===== config.mk =====
export PLATFORM = ihp-sg13g2
export DESIGN_NAME = bit_balance_stream
export DESIGN_NICKNAME = d
export VERILOG_FILES = /design/src/rtl/bit_balance_pkg.sv /design/src/rtl/bit_balance_stream_popcount.sv /design/src/rtl/bit_balance_stream.sv
export SDC_FILE = /design/constraint.sdc
export NUM_CORES = 1
export LEC_CHECK = 0
export BUFFER_PORTS_ARGS = -buffer_cell sg13g2_buf_2
export CAP_MARGIN = 40
export CORE_MARGIN = 18
export CORE_UTILIZATION = 35
export CTS_BUF_LIST = sg13g2_buf_2
export DETAILED_ROUTE_END_ITERATION = 8
export HOLD_SLACK_MARGIN = 0.08
export PLACE_DENSITY = 0.56
export REMOVE_ABC_BUFFERS = 1
export SLEW_MARGIN = 30
export SYNTH_ARGS = -nofsm -noshare
export SYNTH_HDL_FRONTEND = slang
export SYNTH_SLANG_ARGS = --single-unit

===== constraint.sdc =====
create_clock -name clk -period 2.1 [get_ports clk]
set_input_delay 0.42 -clock clk [delete_from_list [all_inputs] [get_ports clk]]
set_output_delay 0.42 -clock clk [all_outputs]
set_load 0.03 [all_outputs]

===== src/rtl/bit_balance_pkg.sv =====
// bit_balance_pkg
// Shared definitions for the bit_balance_stream block:
//   - bb_state_t     : word-sequencer FSM states (IDLE, COUNT, HOLD)
//   - count_width()  : width of a count able to hold 0..w
//   - sat_add()      : 32-bit saturating add returning {overflow, result}
package bit_balance_pkg;

    typedef enum logic [1:0] {
        ST_IDLE  = 2'd0,
        ST_COUNT = 2'd1,
        ST_HOLD  = 2'd2
    } bb_state_t;

    // Number of bits needed to represent any value in 0..w.
    function automatic int count_width(input int w);
        return $clog2(w + 1);
    endfunction

    // Saturating add of two unsigned operands against an upper limit.
    // Bit 32 of the result flags that the true sum exceeded the limit;
    // bits 31:0 carry the (possibly clamped) sum.
    function automatic logic [32:0] sat_add(
        input logic [31:0] a,
        input logic [31:0] b,
        input logic [31:0] limit
    );
        logic [32:0] sum;
        sum = {1'b0, a} + {1'b0, b};
        if (sum > {1'b0, limit}) begin
            return {1'b1, limit};
        end else begin
            return {1'b0, sum[31:0]};
        end
    endfunction

endpackage


===== src/rtl/bit_balance_stream_popcount.sv =====
// popcount_slice
// Combinational ones counter for one slice of the input word.
// Ports:
//   slice : SLICE_W-bit slice to count
//   count : number of ones in slice, $clog2(SLICE_W+1) bits
module popcount_slice
    import bit_balance_pkg::*;
#(
    parameter int SLICE_W = 8
) (
    input  logic [SLICE_W-1:0]                slice,
    output logic [count_width(SLICE_W)-1:0]   count
);

    localparam int PW = count_width(SLICE_W);

    // Sum the individual bits of the slice.
    always_comb begin
        count = {PW{1'b0}};
        for (int i = 0; i < SLICE_W; i++) begin
            count = count + PW'(slice[i]);
        end
    end

endmodule


===== src/rtl/bit_balance_stream.sv =====
// bit_balance_stream
// Streaming ones counter. Accepts a DATA_W-bit word over valid/ready, counts
// its ones SLICE_W bits per cycle (LSB slice first), then presents the ones
// count and the signed ones-minus-zeros disparity until the consumer takes it.
// Optional frame accumulator (build with BITBAL_FRAME_EN defined) sums the
// ones of every word of a frame closed by in_last, saturating at 2^ACC_W-1.
// ACC_W is limited to 32 bits by the shared saturating adder.
//
// Ports:
//   clk, rst        : clock, asynchronous active-high reset
//   in_valid/ready  : input handshake (in_ready is the only unregistered output)
//   in_data         : word to count
//   in_last         : word closes a frame (frame build only)
//   out_valid/ready : result handshake
//   out_count       : ones in the word
//   out_disparity   : 2*out_count - DATA_W, two's complement
//   out_frame_ones  : frame total including the current word (frame build)
//   out_frame_end   : current result closes a frame (frame build)
//   out_sat         : frame total saturated (frame build)
module bit_balance_stream
    import bit_balance_pkg::*;
#(
    parameter int DATA_W  = 32,
    parameter int SLICE_W = 8,
    parameter int ACC_W   = 16
) (
    input  logic                             clk,
    input  logic                             rst,
    input  logic                             in_valid,
    output logic                             in_ready,
    input  logic [DATA_W-1:0]                in_data,
    input  logic                             in_last,
    output logic                             out_valid,
    input  logic                             out_ready,
    output logic [count_width(DATA_W)-1:0]   out_count,
    output logic [count_width(DATA_W):0]     out_disparity,
    output logic [ACC_W-1:0]                 out_frame_ones,
    output logic                             out_frame_end,
    output logic                             out_sat
);

    localparam int NSLICE = DATA_W / SLICE_W;
    localparam int CW     = count_width(DATA_W);
    localparam int PW     = count_width(SLICE_W);
    localparam int IW     = (NSLICE > 1) ? $clog2(NSLICE) : 1;

    localparam logic [IW-1:0] LAST_IDX = IW'(NSLICE - 1);
    localparam logic [CW:0]   DATA_W_C = (CW + 1)'(DATA_W);

    bb_state_t          state_r;
    bb_state_t          state_s;
    logic [DATA_W-1:0]  word_r;
    logic [CW-1:0]      cnt_r;
    logic [IW-1:0]      idx_r;
    logic [PW-1:0]      slice_pop_s;
    logic [CW-1:0]      cnt_sum_s;
    logic               accept_s;
    logic               count_done_s;
    logic               release_s;

    logic               out_valid_r;
    logic [CW-1:0]      out_count_r;
    logic [CW:0]        out_disp_r;

    // The slice currently at the bottom of the shifting word.
    popcount_slice #(
        .SLICE_W (SLICE_W)
    ) u_popcount (
        .slice (word_r[SLICE_W-1:0]),
        .count (slice_pop_s)
    );

    assign cnt_sum_s    = cnt_r + CW'(slice_pop_s);
    assign accept_s     = in_valid && (state_r == ST_IDLE);
    assign count_done_s = (state_r == ST_COUNT) && (idx_r == LAST_IDX);
    assign release_s    = (state_r == ST_HOLD) && out_ready;

    // Ready is held low during reset so nothing is accepted while it is applied.
    assign in_ready = (state_r == ST_IDLE) && !rst;

    // FSM state register.
    always_ff @(posedge clk or posedge rst) begin
        if (rst) begin
            state_r <= ST_IDLE;
        end else begin
            state_r <= state_s;
        end
    end

    // FSM next-state logic.
    always_comb begin
        state_s = state_r;
        case (state_r)
            ST_IDLE: begin
                if (in_valid) begin
                    state_s = ST_COUNT;
                end else begin
                    state_s = ST_IDLE;
                end
            end
            ST_COUNT: begin
                if (idx_r == LAST_IDX) begin
                    state_s = ST_HOLD;
                end else begin
                    state_s = ST_COUNT;
                end
            end
            ST_HOLD: begin
                if (out_ready) begin
                    state_s = ST_IDLE;
                end else begin
                    state_s = ST_HOLD;
                end
            end
            default: begin
                state_s = ST_IDLE;
            end
        endcase
    end

    // Word latch, slice shifter and running per-word count.
    always_ff @(posedge clk or posedge rst) begin
        if (rst) begin
            word_r <= {DATA_W{1'b0}};
            cnt_r  <= {CW{1'b0}};
            idx_r  <= {IW{1'b0}};
        end else if (accept_s) begin
            word_r <= in_data;
            cnt_r  <= {CW{1'b0}};
            idx_r  <= {IW{1'b0}};
        end else if (state_r == ST_COUNT) begin
            word_r <= word_r >> SLICE_W;
            cnt_r  <= cnt_sum_s;
            idx_r  <= idx_r + IW'(1);
        end
    end

    // Per-word result registers; loaded as the last slice is counted and
    // held until the consumer takes them.
    always_ff @(posedge clk or posedge rst) begin
        if (rst) begin
            out_valid_r <= 1'b0;
            out_count_r <= {CW{1'b0}};
            out_disp_r  <= {(CW + 1){1'b0}};
        end else if (count_done_s) begin
            out_valid_r <= 1'b1;
            out_count_r <= cnt_sum_s;
            out_disp_r  <= {cnt_sum_s, 1'b0} - DATA_W_C;
        end else if (release_s) begin
            out_valid_r <= 1'b0;
        end
    end

    assign out_valid     = out_valid_r;
    assign out_count     = out_count_r;
    assign out_disparity = out_disp_r;

`ifdef BITBAL_FRAME_EN

    localparam logic [31:0] ACC_MAX = 32'({ACC_W{1'b1}});

    logic [ACC_W-1:0]   acc_r;
    logic               sat_r;
    logic               last_r;
    logic               frame_end_r;
    logic [31:0]        acc_next_s;
    logic               acc_ovf_s;
    logic [31:0]        acc_next_unused_s;

    assign {acc_ovf_s, acc_next_s} = sat_add(32'(acc_r), 32'(cnt_sum_s), ACC_MAX);
    assign acc_next_unused_s       = acc_next_s;

    // Frame accumulator: add each finished word, clear once the closing
    // word of the frame has been handed over.
    always_ff @(posedge clk or posedge rst) begin
        if (rst) begin
            acc_r       <= {ACC_W{1'b0}};
            sat_r       <= 1'b0;
            last_r      <= 1'b0;
            frame_end_r <= 1'b0;
        end else begin
            if (accept_s) begin
                last_r <= in_last;
            end
            if (count_done_s) begin
                acc_r       <= acc_next_s[ACC_W-1:0];
                frame_end_r <= last_r;
                if (acc_ovf_s) begin
                    sat_r <= 1'b1;
                end
            end else if (release_s) begin
                frame_end_r <= 1'b0;
                if (frame_end_r) begin
                    acc_r <= {ACC_W{1'b0}};
                    sat_r <= 1'b0;
                end
            end
        end
    end

    assign out_frame_ones = acc_r;
    assign out_frame_end  = frame_end_r;
    assign out_sat        = sat_r;

`else

    logic in_last_unused_s;

    assign in_last_unused_s = in_last;
    assign out_frame_ones   = {ACC_W{1'b0}};
    assign out_frame_end    = 1'b0;
    assign out_sat          = 1'b0;

`endif

endmodule

---- Yosys cells after proc, flatten, opt, wreduce, memory -nomap -nowiden ----
Cells that the tools add are included.
Widths: inputs -> output; s select.
word-level totals
  output and inout port bits .............. 33
  word-level logic and storage cells ...... 40
  register bits after elaboration ......... 56
operators by class
  mux-type cells .......................... 12
  equal/unequal tests ..................... 3
  add/subtract/negate cells ............... 10
  reductions and logical operators ........ 8
operator list
  cell                 count
  $mux 32              2
  $add 4x1->4          6
  $mux 6               2
  $mux 2               4
  $sub 7x6->7 const B  1
  $add 6x4->6          1
  $pmux 2 s3           1
  $eq 2x2->1 const B   2
  $logic_and 1x1->1    4
  $reduce_bool 2->1    2
  $mux 1               3
  $add 1x1->2          1
  $add 2x1->2 const B  1
  $eq 2x1->1 const B   1
  $logic_not 2->1      1
  $logic_not 1->1      1

---- Depth between registers and ports, before layout ----
Gate-level depths: netlist of run 1.
  depth in word-level cells ............... 10
  gate-level depth with buffers ........... 11
  depth with buffers taken out ............ 9

---- Modules after synthesis ----
From an unflattened synthesis of run 1, not the netlist that was laid out.
unflattened totals
  cell total of the unflattened synthesis .. 309
  area total of the unflattened synthesis .. 4780.0 um^2
modules (own cells, without submodules)
  module              cells an instance  area an instance (um^2)  seq. area each (um^2)  times used
  bit_balance_stream  268                4348.2                   2498.4                 1
  popcount_slice      41                 431.8                    0.0                    1

---- Worst setup path before layout of run 1 ----
OpenSTA, ideal clock, no wires.
  path type ............................... reg-to-reg
  from .................................... reg word_r[1]
  to ...................................... reg out_disp_r[5] (netlist: out_disparity[5])
  path buffers ............................ 2
  setup slack ............................. 0.208 ns
  stages on the path, launching flop included .. 12
  arrival ................................. 1.774 ns
  data required time ...................... 1.982 ns
  clock period less this slack ............ 1.892 ns
  path through ............................ dfrbpq_1 > buf_8 > xnor2_1 > xnor2_1 > xnor2_1 > a21o_2 > nand4_1 > and4_1 > nor4_2 > buf_8 > mux2_1 > nand2_2
on the way
  longest elaborated chain between the ends .. 9
ends and longest elaborated chain
  what                      RTL line                           source
  from (decl)               bit_balance_stream.sv:52           logic [DATA_W-1:0] word_r;
  from (signal assigned)    bit_balance_stream.sv:124          word_r <= {DATA_W{1'b0}};
  from (signal assigned)    bit_balance_stream.sv:128          word_r <= in_data;
  from (signal assigned)    bit_balance_stream.sv:132          word_r <= word_r >> SLICE_W;
  $add 1x1->2               bit_balance_stream_popcount.sv:21  count = count + PW'(slice[i]);
  $add 4x1->4 (6 in a row)  bit_balance_stream_popcount.sv:21
  $add 6x4->6               bit_balance_stream.sv:73           assign cnt_sum_s = cnt_r + CW'(slice_pop_s);
  $sub 7x6->7               bit_balance_stream.sv:148          out_disp_r <= {cnt_sum_s, 1'b0} - DATA_W_C;
  to (signal assigned)      bit_balance_stream.sv:144          out_disp_r <= {(CW + 1){1'b0}};
  to (signal assigned)      bit_balance_stream.sv:148
  to (decl)                 bit_balance_stream.sv:63           logic [CW:0] out_disp_r;
No other way between the ends.
A chain may end at the register's enable or synchronous reset.

---- Worst setup path after layout of run 1 ----
  from .................................... reg word_r[2]
  to ...................................... reg out_disp_r[6] (netlist: out_disparity[6])
on the way
  longest elaborated chain between the ends .. 8
ends and longest elaborated chain
  what                      RTL line
  $add 4x1->4 (6 in a row)  bit_balance_stream_popcount.sv:21
  $add 6x4->6               bit_balance_stream.sv:73
  $sub 7x6->7               bit_balance_stream.sv:148
No other way between the ends.

==> metrics.md, run 1 <==
| Metric | Value |
|---|---|
| Worst Path Required | 2.26 ns |
| Status | complete, no violations |
| Syn Std Cell Area | 5410 µm² |
| P_sw | 0.00184 W |
| Wire per inst | 22.8 µm |
| Detailed-route via count | 2,562 |
| CORE AREA | 15,000 µm² |
| Max-slew headroom | 87.5% |
| Switching portion of total power | 37.1% |
| Commonest non-fill, non-tap cell in the layout | nand2_1 |
| Area contributors post-synth | dfrbpq_1 (46%), nand2_1 (11%), a22oi_1 (6.0%), buf_1 (5.9%), o21ai_1 (4.4%) |
| WL Metal2 | 5.52 mm |
| Dpl cell area | 5900 µm² |
| Reg2reg start | word_r[2]$_DFFE_PP0P_ |
| Register area | 2500 µm² |
| Max Cap Viol | 0 |
| Post-route clock period utilization | 91.8% |
| H-tree depth | 3 |
| Critical Path End Type | register |
| First-pass GRT wire length | 16.3 mm |
| Tightest Pin Transition | 0.312 ns |
| Clock Latency Late Sink | 0.27 ns |
| Vias per cell | 5.80 |
| Synthesized instance count | 367 |
| CTS clock-pin slew for the worst setup and hold paths | 0.09 ns |
| Total power draw | 0.00497 W |
| Area leader, netlist | dfrbpq_1 |
| Root buffer cell | buf_2 |
| Post-CTS sizing | 0 |
| Pleak | 575 nW |
| # rows | 32 |
| DR top layer | Metal4 |
| Top-area cell type share of the netlist area | 46.2% |
| Fillers | 982 |
| Avg Cell Area, Syn | 14.8 µm² |
| Number of synthesized register bits | 51 |
| Post-route DRC | 0 |
| Max-slew violations | 0 |
| CP Launch Type | register |
| Max-fanout violation count | 0 |
| RSZ-0062 raised after global routing | false |
| Metal3 WL | 4.52 mm |
| Design area | 6030 µm² |
| RD Place Congestion | 0.509 |
| Die X | 160 µm |
| Io pins | 70 |
| Comb power frac | 50.5% |
| Slowest stage cell, crit path | dfrbpq_1 |
| Synth warn | 1 |
| Clk pwr share | 6.2% |
| Drt initial violations | 123 |
| Die Height | 160 µm |
| WHS Endpoint | word_r[12]$_DFFE_PP0P_ |
| Largest net degree at the start of global routing | 9 |
| Most frequent cells in the layout | nand2_1 (80), buf_2 (63), dfrbpq_1 (51) |
| HP Start | word_r[12]$_DFFE_PP0P_ |
| Initial Util | 36.1% |
| Antenna-violating nets left | 0 |
| Tmin final | 1.93 ns |
| Nets | 476 |
| DRT Pass-1 Iters | 4 |
| Maximum vdd drop | 9.46 mV |
| P&R area growth vs syn | 11.4% |
| Metal4 wire length | 38 µm |
| Clock tree buffer depth | 2 |
| All-Layer GR Usage | 5.43% |
| Sequential element share of the synthesized area | 46.2% |
| CTS tree | done |
| Total CTS buffers | 9 |
| Sequential Power Share | 43.3% |
| Final setup viols | 0 |
| Clock sink total | 51 |
| Internal power | 0.00313 W |
| Share of layout cells above drive strength 1 | 16.3% |
| Min-Delay Path Class | register to register |
| Most frequent cell on the critical path | buf_2 |
| Synth unique cells | 34 |
| Final Skew | 0.0156 ns |
| RR Endpoint | out_disparity[6]$_DFFE_PP0P_ |
| Final HPWL DP | 7.71 mm |
| Critical Path AT | 2.09 ns |
| Final Hold Viols | 0 |
| Antenna violations before repair | 0 |
| Multi-input gate area | 2470 µm² |
| Total routed wirelength | 10.1 mm |
| CTS Hold Bufs | 0 |
| Total gr overflow | 0 |
| CP Class | register to register |
| # Taps | 0 |
| Cell chain of the critical path | buf_2 > nor2_1 > nor3_1 > or4_1 > a22oi_1 > nand4_1 > and4_1 > nor4_2 > buf_2 > mux2_2 > nand3_1 |
| Final Util | 40.2% |
| Port Buffers | 49 |
| Crit path max fanout | 8 |
| ANT cells | 0 |
| Hold Crit Depth | 2 |
| Max Clk Rate | 519 MHz |
| Flop2flop setup slack | 0.17 ns |
| Vias in the first global route | 2,751 |
| Critical Path Max Stage Delay | 0.23 ns |
| Reg2reg path depth | 11 |
| Power per Cell Area | 824 nW/µm² |
| Die area | 25,700 µm² |
| Post-CTS setup buffers | 0 |
cell usage after synthesis, drive strengths merged:
| cell | n |
|---|---|
| and3 | 1 |
| a221oi | 3 |
| mux2 | 7 |
| inv | 12 |
| dfrbpq | 51 |
| nand2 | 81 |
| a21oi | 13 |
| and2 | 3 |
| nor2 | 10 |
| nor2b | 3 |
| a22oi | 30 |
| xnor2 | 9 |
| nand2b | 10 |
| xor2 | 3 |
| nand4 | 5 |
| and4 | 4 |
| or4 | 2 |
| nand3 | 18 |
| nor3 | 12 |
| nor4 | 3 |
| tielo | 1 |
| buf | 47 |
| or2 | 4 |
| a21o | 4 |
| or3 | 1 |
| nand3b | 4 |
| o21ai | 26 |
per-stage QoR:
stage,setup slack (ns),setup TNS [ns],hold WS (ns),cells
final,0.173,0,0.300,442
after global routing,0.00561,0,0.259,442
after CTS,0.161,0,0.283,440
after detailed placement,0.187,0,0.279,426
after global placement,0.208,0,0.277,426
after floorplan,-0.849,-23.19,0.266,338
power by group through the flow:
stage	clock network, W	logic [W]	registers [W]
after detailed placement	0	0.00249	0.00219
after floorplan	0	0.00173	0.00226
final	0.000308	0.00251	0.00215
after CTS	0.000319	0.00251	0.00215
after global routing	0.000360	0.00281	0.00220
after global placement	0	0.00246	0.00218
flip-flops by register name (all words and copies together) (netlist names):
signal and cells:
out_valid 1, idx_r 2, out_disparity 2, out_count 6, cnt_r 6, state_r 2, word_r 32
per-layer routing:
metal / up-vias / track usage (%)
Metal3: 14 / 8.83
Metal5: - / 0
Metal1: 1412 / -
Metal2: 1136 / 13.4
Metal4: 0 / 0
area by class of cell:
class | count | area share (%)
Clock buffer | 9 | 1.35
Clock inverter | 5 | 0.451
Inverter | 12 | 1.08
Multi-Input combinational cell | 256 | 40.9
Sequential cell | 51 | 41.4
Tie cell | 19 | 2.29
Timing Repair Buffer | 90 | 12.5
cells by family after synthesis:
logic type             after synthesis  synth area share [%]
flip-flops                          51                  46.2
buffers and inverters               59                  8.15
AO/OA/AOI/OAI                       76                  14.3
other                                1                 0.134
AND/OR/NAND/NOR                    161                  25.5
XOR/XNOR                            12                  3.22
multiplexers                         7                  2.48
how the worst max path moves through the flow:
| stage | from | endpoint | slack, ns | depth (start not counted) |
|---|---|---|---|---|
| after global placement | word_r[4]$_DFFE_PP0P_ | out_disparity[6]$_DFFE_PP0P_ | 0.21 | 11 |
| after global routing | word_r[6]$_DFFE_PP0P_ | out_disparity[6]$_DFFE_PP0P_ | 0.006 | 11 |
| after floorplan | in_valid | cnt_r[0]$_DFFE_PP0P_ | -0.85 | 5 |
| after CTS | word_r[2]$_DFFE_PP0P_ | out_disparity[6]$_DFFE_PP0P_ | 0.16 | 11 |
| final | word_r[2]$_DFFE_PP0P_ | out_disparity[6]$_DFFE_PP0P_ | 0.17 | 11 |
| after detailed placement | word_r[4]$_DFFE_PP0P_ | out_disparity[6]$_DFFE_PP0P_ | 0.19 | 11 |
critical path: cells and delay by family, from the launching register on:
kind | cells | cell delay [ns]
simple gates | 7 | 0.94
compound gates | 1 | 0.18
mux | 1 | 0.20
buf+inv | 2 | 0.29
flops | 1 | 0.23
Note: power is estimated with default switching activity, not from simulation.
==> run 2: changes to the inputs <==
--- a/config.mk
+++ b/config.mk
@@ -6,13 +6,13 @@
 export NUM_CORES = 1
 export LEC_CHECK = 0
 export BUFFER_PORTS_ARGS = -buffer_cell sg13g2_buf_2
-export CAP_MARGIN = 40
+export CAP_MARGIN = 20
 export CORE_MARGIN = 18
 export CORE_UTILIZATION = 35
 export CTS_BUF_LIST = sg13g2_buf_2
 export DETAILED_ROUTE_END_ITERATION = 8
 export HOLD_SLACK_MARGIN = 0.08
-export PLACE_DENSITY = 0.56
+export PLACE_DENSITY = 0.61
 export REMOVE_ABC_BUFFERS = 1
 export SLEW_MARGIN = 30
 export SYNTH_ARGS = -nofsm -noshare
==> metrics.md, run 2 (synthesis results as in run 1) <==
| Metric | Value |
|---|---|
| RR Endpoint | cnt_r[5]$_DFFE_PP0P_ |
| Final Hold Viols | 0 |
| Total power draw | 0.00504 W |
| Cell chain of the critical path | xnor2_1 > xnor2_1 > buf_1 > mux2_2 > a221oi_1 > a21o_1 > and4_1 > nor4_2 > buf_1 > buf_1 > nor4_1 > nand2b_1 |
| Reg2reg path depth | 12 |
| Crit path max fanout | 7 |
| Max Cap Viol | 0 |
| Reg2reg start | word_r[6]$_DFFE_PP0P_ |
| Max-slew violations | 0 |
| Share of layout cells above drive strength 1 | 16.7% |
| Clock Latency Late Sink | 0.27 ns |
| GR Util Metal3 | 8.78% |
| # Taps | 0 |
| Critical Path End Type | register |
| Nets | 477 |
| Register with the most flip-flops | word_r |
| CTS tree | done |
| Antenna-violating nets left | 0 |
| Clock sink total | 51 |
| Slowest stage cell, crit path | dfrbpq_1 |
| Port Buffers | 49 |
| Most frequent cell on the critical path | buf_1 |
| ANT cells | 0 |
| Final setup viols | 0 |
| Worst slack, placed | 0.111 ns |
| Drt initial violations | 178 |
| CP Class | register to register |
| Io pins | 70 |
| H-tree depth | 3 |
| Post-layout worst setup margin | 0.168 ns |
| CORE AREA | 15,000 µm² |
| Metal2 Usage GRT | 14.4% |
| Status | complete, no violations |
| Max reg flops | 32 |
| Most frequent cells in the layout | nand2_1 (80), buf_2 (63), dfrbpq_1 (49) |
| Vias in the first global route | 2,728 |
| Die X | 160 µm |
| Total CTS buffers | 9 |
| Commonest non-fill, non-tap cell in the layout | nand2_1 |
| Wire per inst | 23.2 µm |
| CTS clock-pin slew for the worst setup and hold paths | 0.09 ns |
| Total routed wirelength | 10.3 mm |
| Metal4 Use GR | 0% |
| Max Clk Rate | 518 MHz |
| Final HPWL DP | 7.85 mm |
| Tightest Pin Transition | 0.344 ns |
| Die area | 25,700 µm² |
| Clock tree buffer depth | 2 |
| Initial Util | 36.1% |
| GR peak layer | Metal2 |
| Max-slew headroom | 86.3% |
| # rows | 32 |
| Total gr overflow | 0 |
| First-pass GRT wire length | 17.0 mm |
| Final Skew | 0.0108 ns |
| Post-route DRC | 0 |
| Min-Delay Path Class | primary input to register |
| DRT Pass-1 Iters | 4 |
| Die Height | 160 µm |
| CP Launch Type | register |
| Flop2flop setup slack | 0.17 ns |
| P&R area growth vs syn | 11.6% |
| Detailed-route via count | 2,640 |
| Tmin final | 1.93 ns |
| Critical Path AT | 2.10 ns |
| Pleak | 582 nW |
| Root buffer cell | buf_2 |
| Power per Cell Area | 835 nW/µm² |
| CP startpoint | word_r[6]$_DFFE_PP0P_ |
| RD Place Congestion | 0.497 |
| All-Layer GR Usage | 5.63% |
| Critical Path Max Stage Delay | 0.27 ns |
| Antenna violations before repair | 0 |
| Post-route clock period utilization | 92.0% |
| Crit path to | cnt_r[5]$_DFFE_PP0P_ |
| Max-fanout violation count | 0 |
| Maximum vdd drop | 8.07 mV |
| Largest net degree at the start of global routing | 9 |
| CTS Hold Bufs | 0 |
| Vias per cell | 5.96 |
| Worst Path Required | 2.27 ns |
-- run 2: changes by cell type in the layout (fill, tap and decap cells not counted) --
cell      before  now
dfrbpq_2       0    2
buf_1         36   37
dfrbpq_1      51   49
-- run 2: timing repair --
item,in CTS,in global routing
resized for setup,0,2
setup buffers,0,3
endpoints found under the hold margin,0,0
endpoints found under the setup margin,0,6
-- run 2: layout make-up --
| type | instances | area (µm²) |
|---|---|---|
| Clock buffer | 9 | 81.6 |
| Sequential cell | 51 | 2500 |
| Timing Repair Buffer | 91 | 758 |
| Tie cell | 19 | 138 |
| Inverter | 12 | 65.3 |
| Multi-Input combinational cell | 256 | 2470 |
| Fill cell | 954 | 8940 |
| Clock inverter | 5 | 27.2 |
-- run 2: per-layer routing --
metal   vias up  routed length (µm)
Metal2     1189                5530
Metal1     1417                   -
Metal4        0                 102
Metal5        -                   0
Metal3       34                4670
-- run 2: worst min-delay path by stage --
stage	start	end	slack [ns]	depth (start not counted)
after global routing	in_data[31]	word_r[31]$_DFFE_PP0P_	0.26	3
after detailed placement	word_r[8]$_DFFE_PP0P_	word_r[8]$_DFFE_PP0P_	0.28	2
after CTS	in_data[25]	word_r[25]$_DFFE_PP0P_	0.28	3
after floorplan	word_r[10]$_DFFE_PP0P_	word_r[10]$_DFFE_PP0P_	0.27	2
after global placement	word_r[8]$_DFFE_PP0P_	word_r[8]$_DFFE_PP0P_	0.28	2
final	in_data[26]	word_r[26]$_DFFE_PP0P_	0.30	3
-- run 2: where the power goes --
part	switching (W)	internal, W
clock	0.000216	0.0000927
combinational	0.00144	0.00113
sequential	0.000234	0.00193
total	0.00189	0.00316
-- run 2: metrics by stage --
stage | cell area [µm²] | instances | utilization, % | hold slack, ns | TNS [ns]
after floorplan | 5170 | 338 | - | 0.266 | -23.19
after global placement | 5900 | 426 | 39.4 | 0.276 | 0
after detailed placement | 5900 | 426 | 39.4 | 0.279 | 0
after CTS | 6010 | 440 | 40.1 | 0.283 | 0
after global routing | 6040 | 443 | 40.3 | 0.259 | -0.000928
final | 6040 | 443 | 40.3 | 0.295 | 0
-- run 2: critical path: cells and delay by family (launching register included) --
family | cells | cell delay (ns)
and+or+nand+nor | 4 | 0.47
buffers and inverters | 3 | 0.34
AOI/OAI and AO/OA | 2 | 0.29
DFF | 1 | 0.27
xor gates and xnor gates | 2 | 0.26
muxes | 1 | 0.22
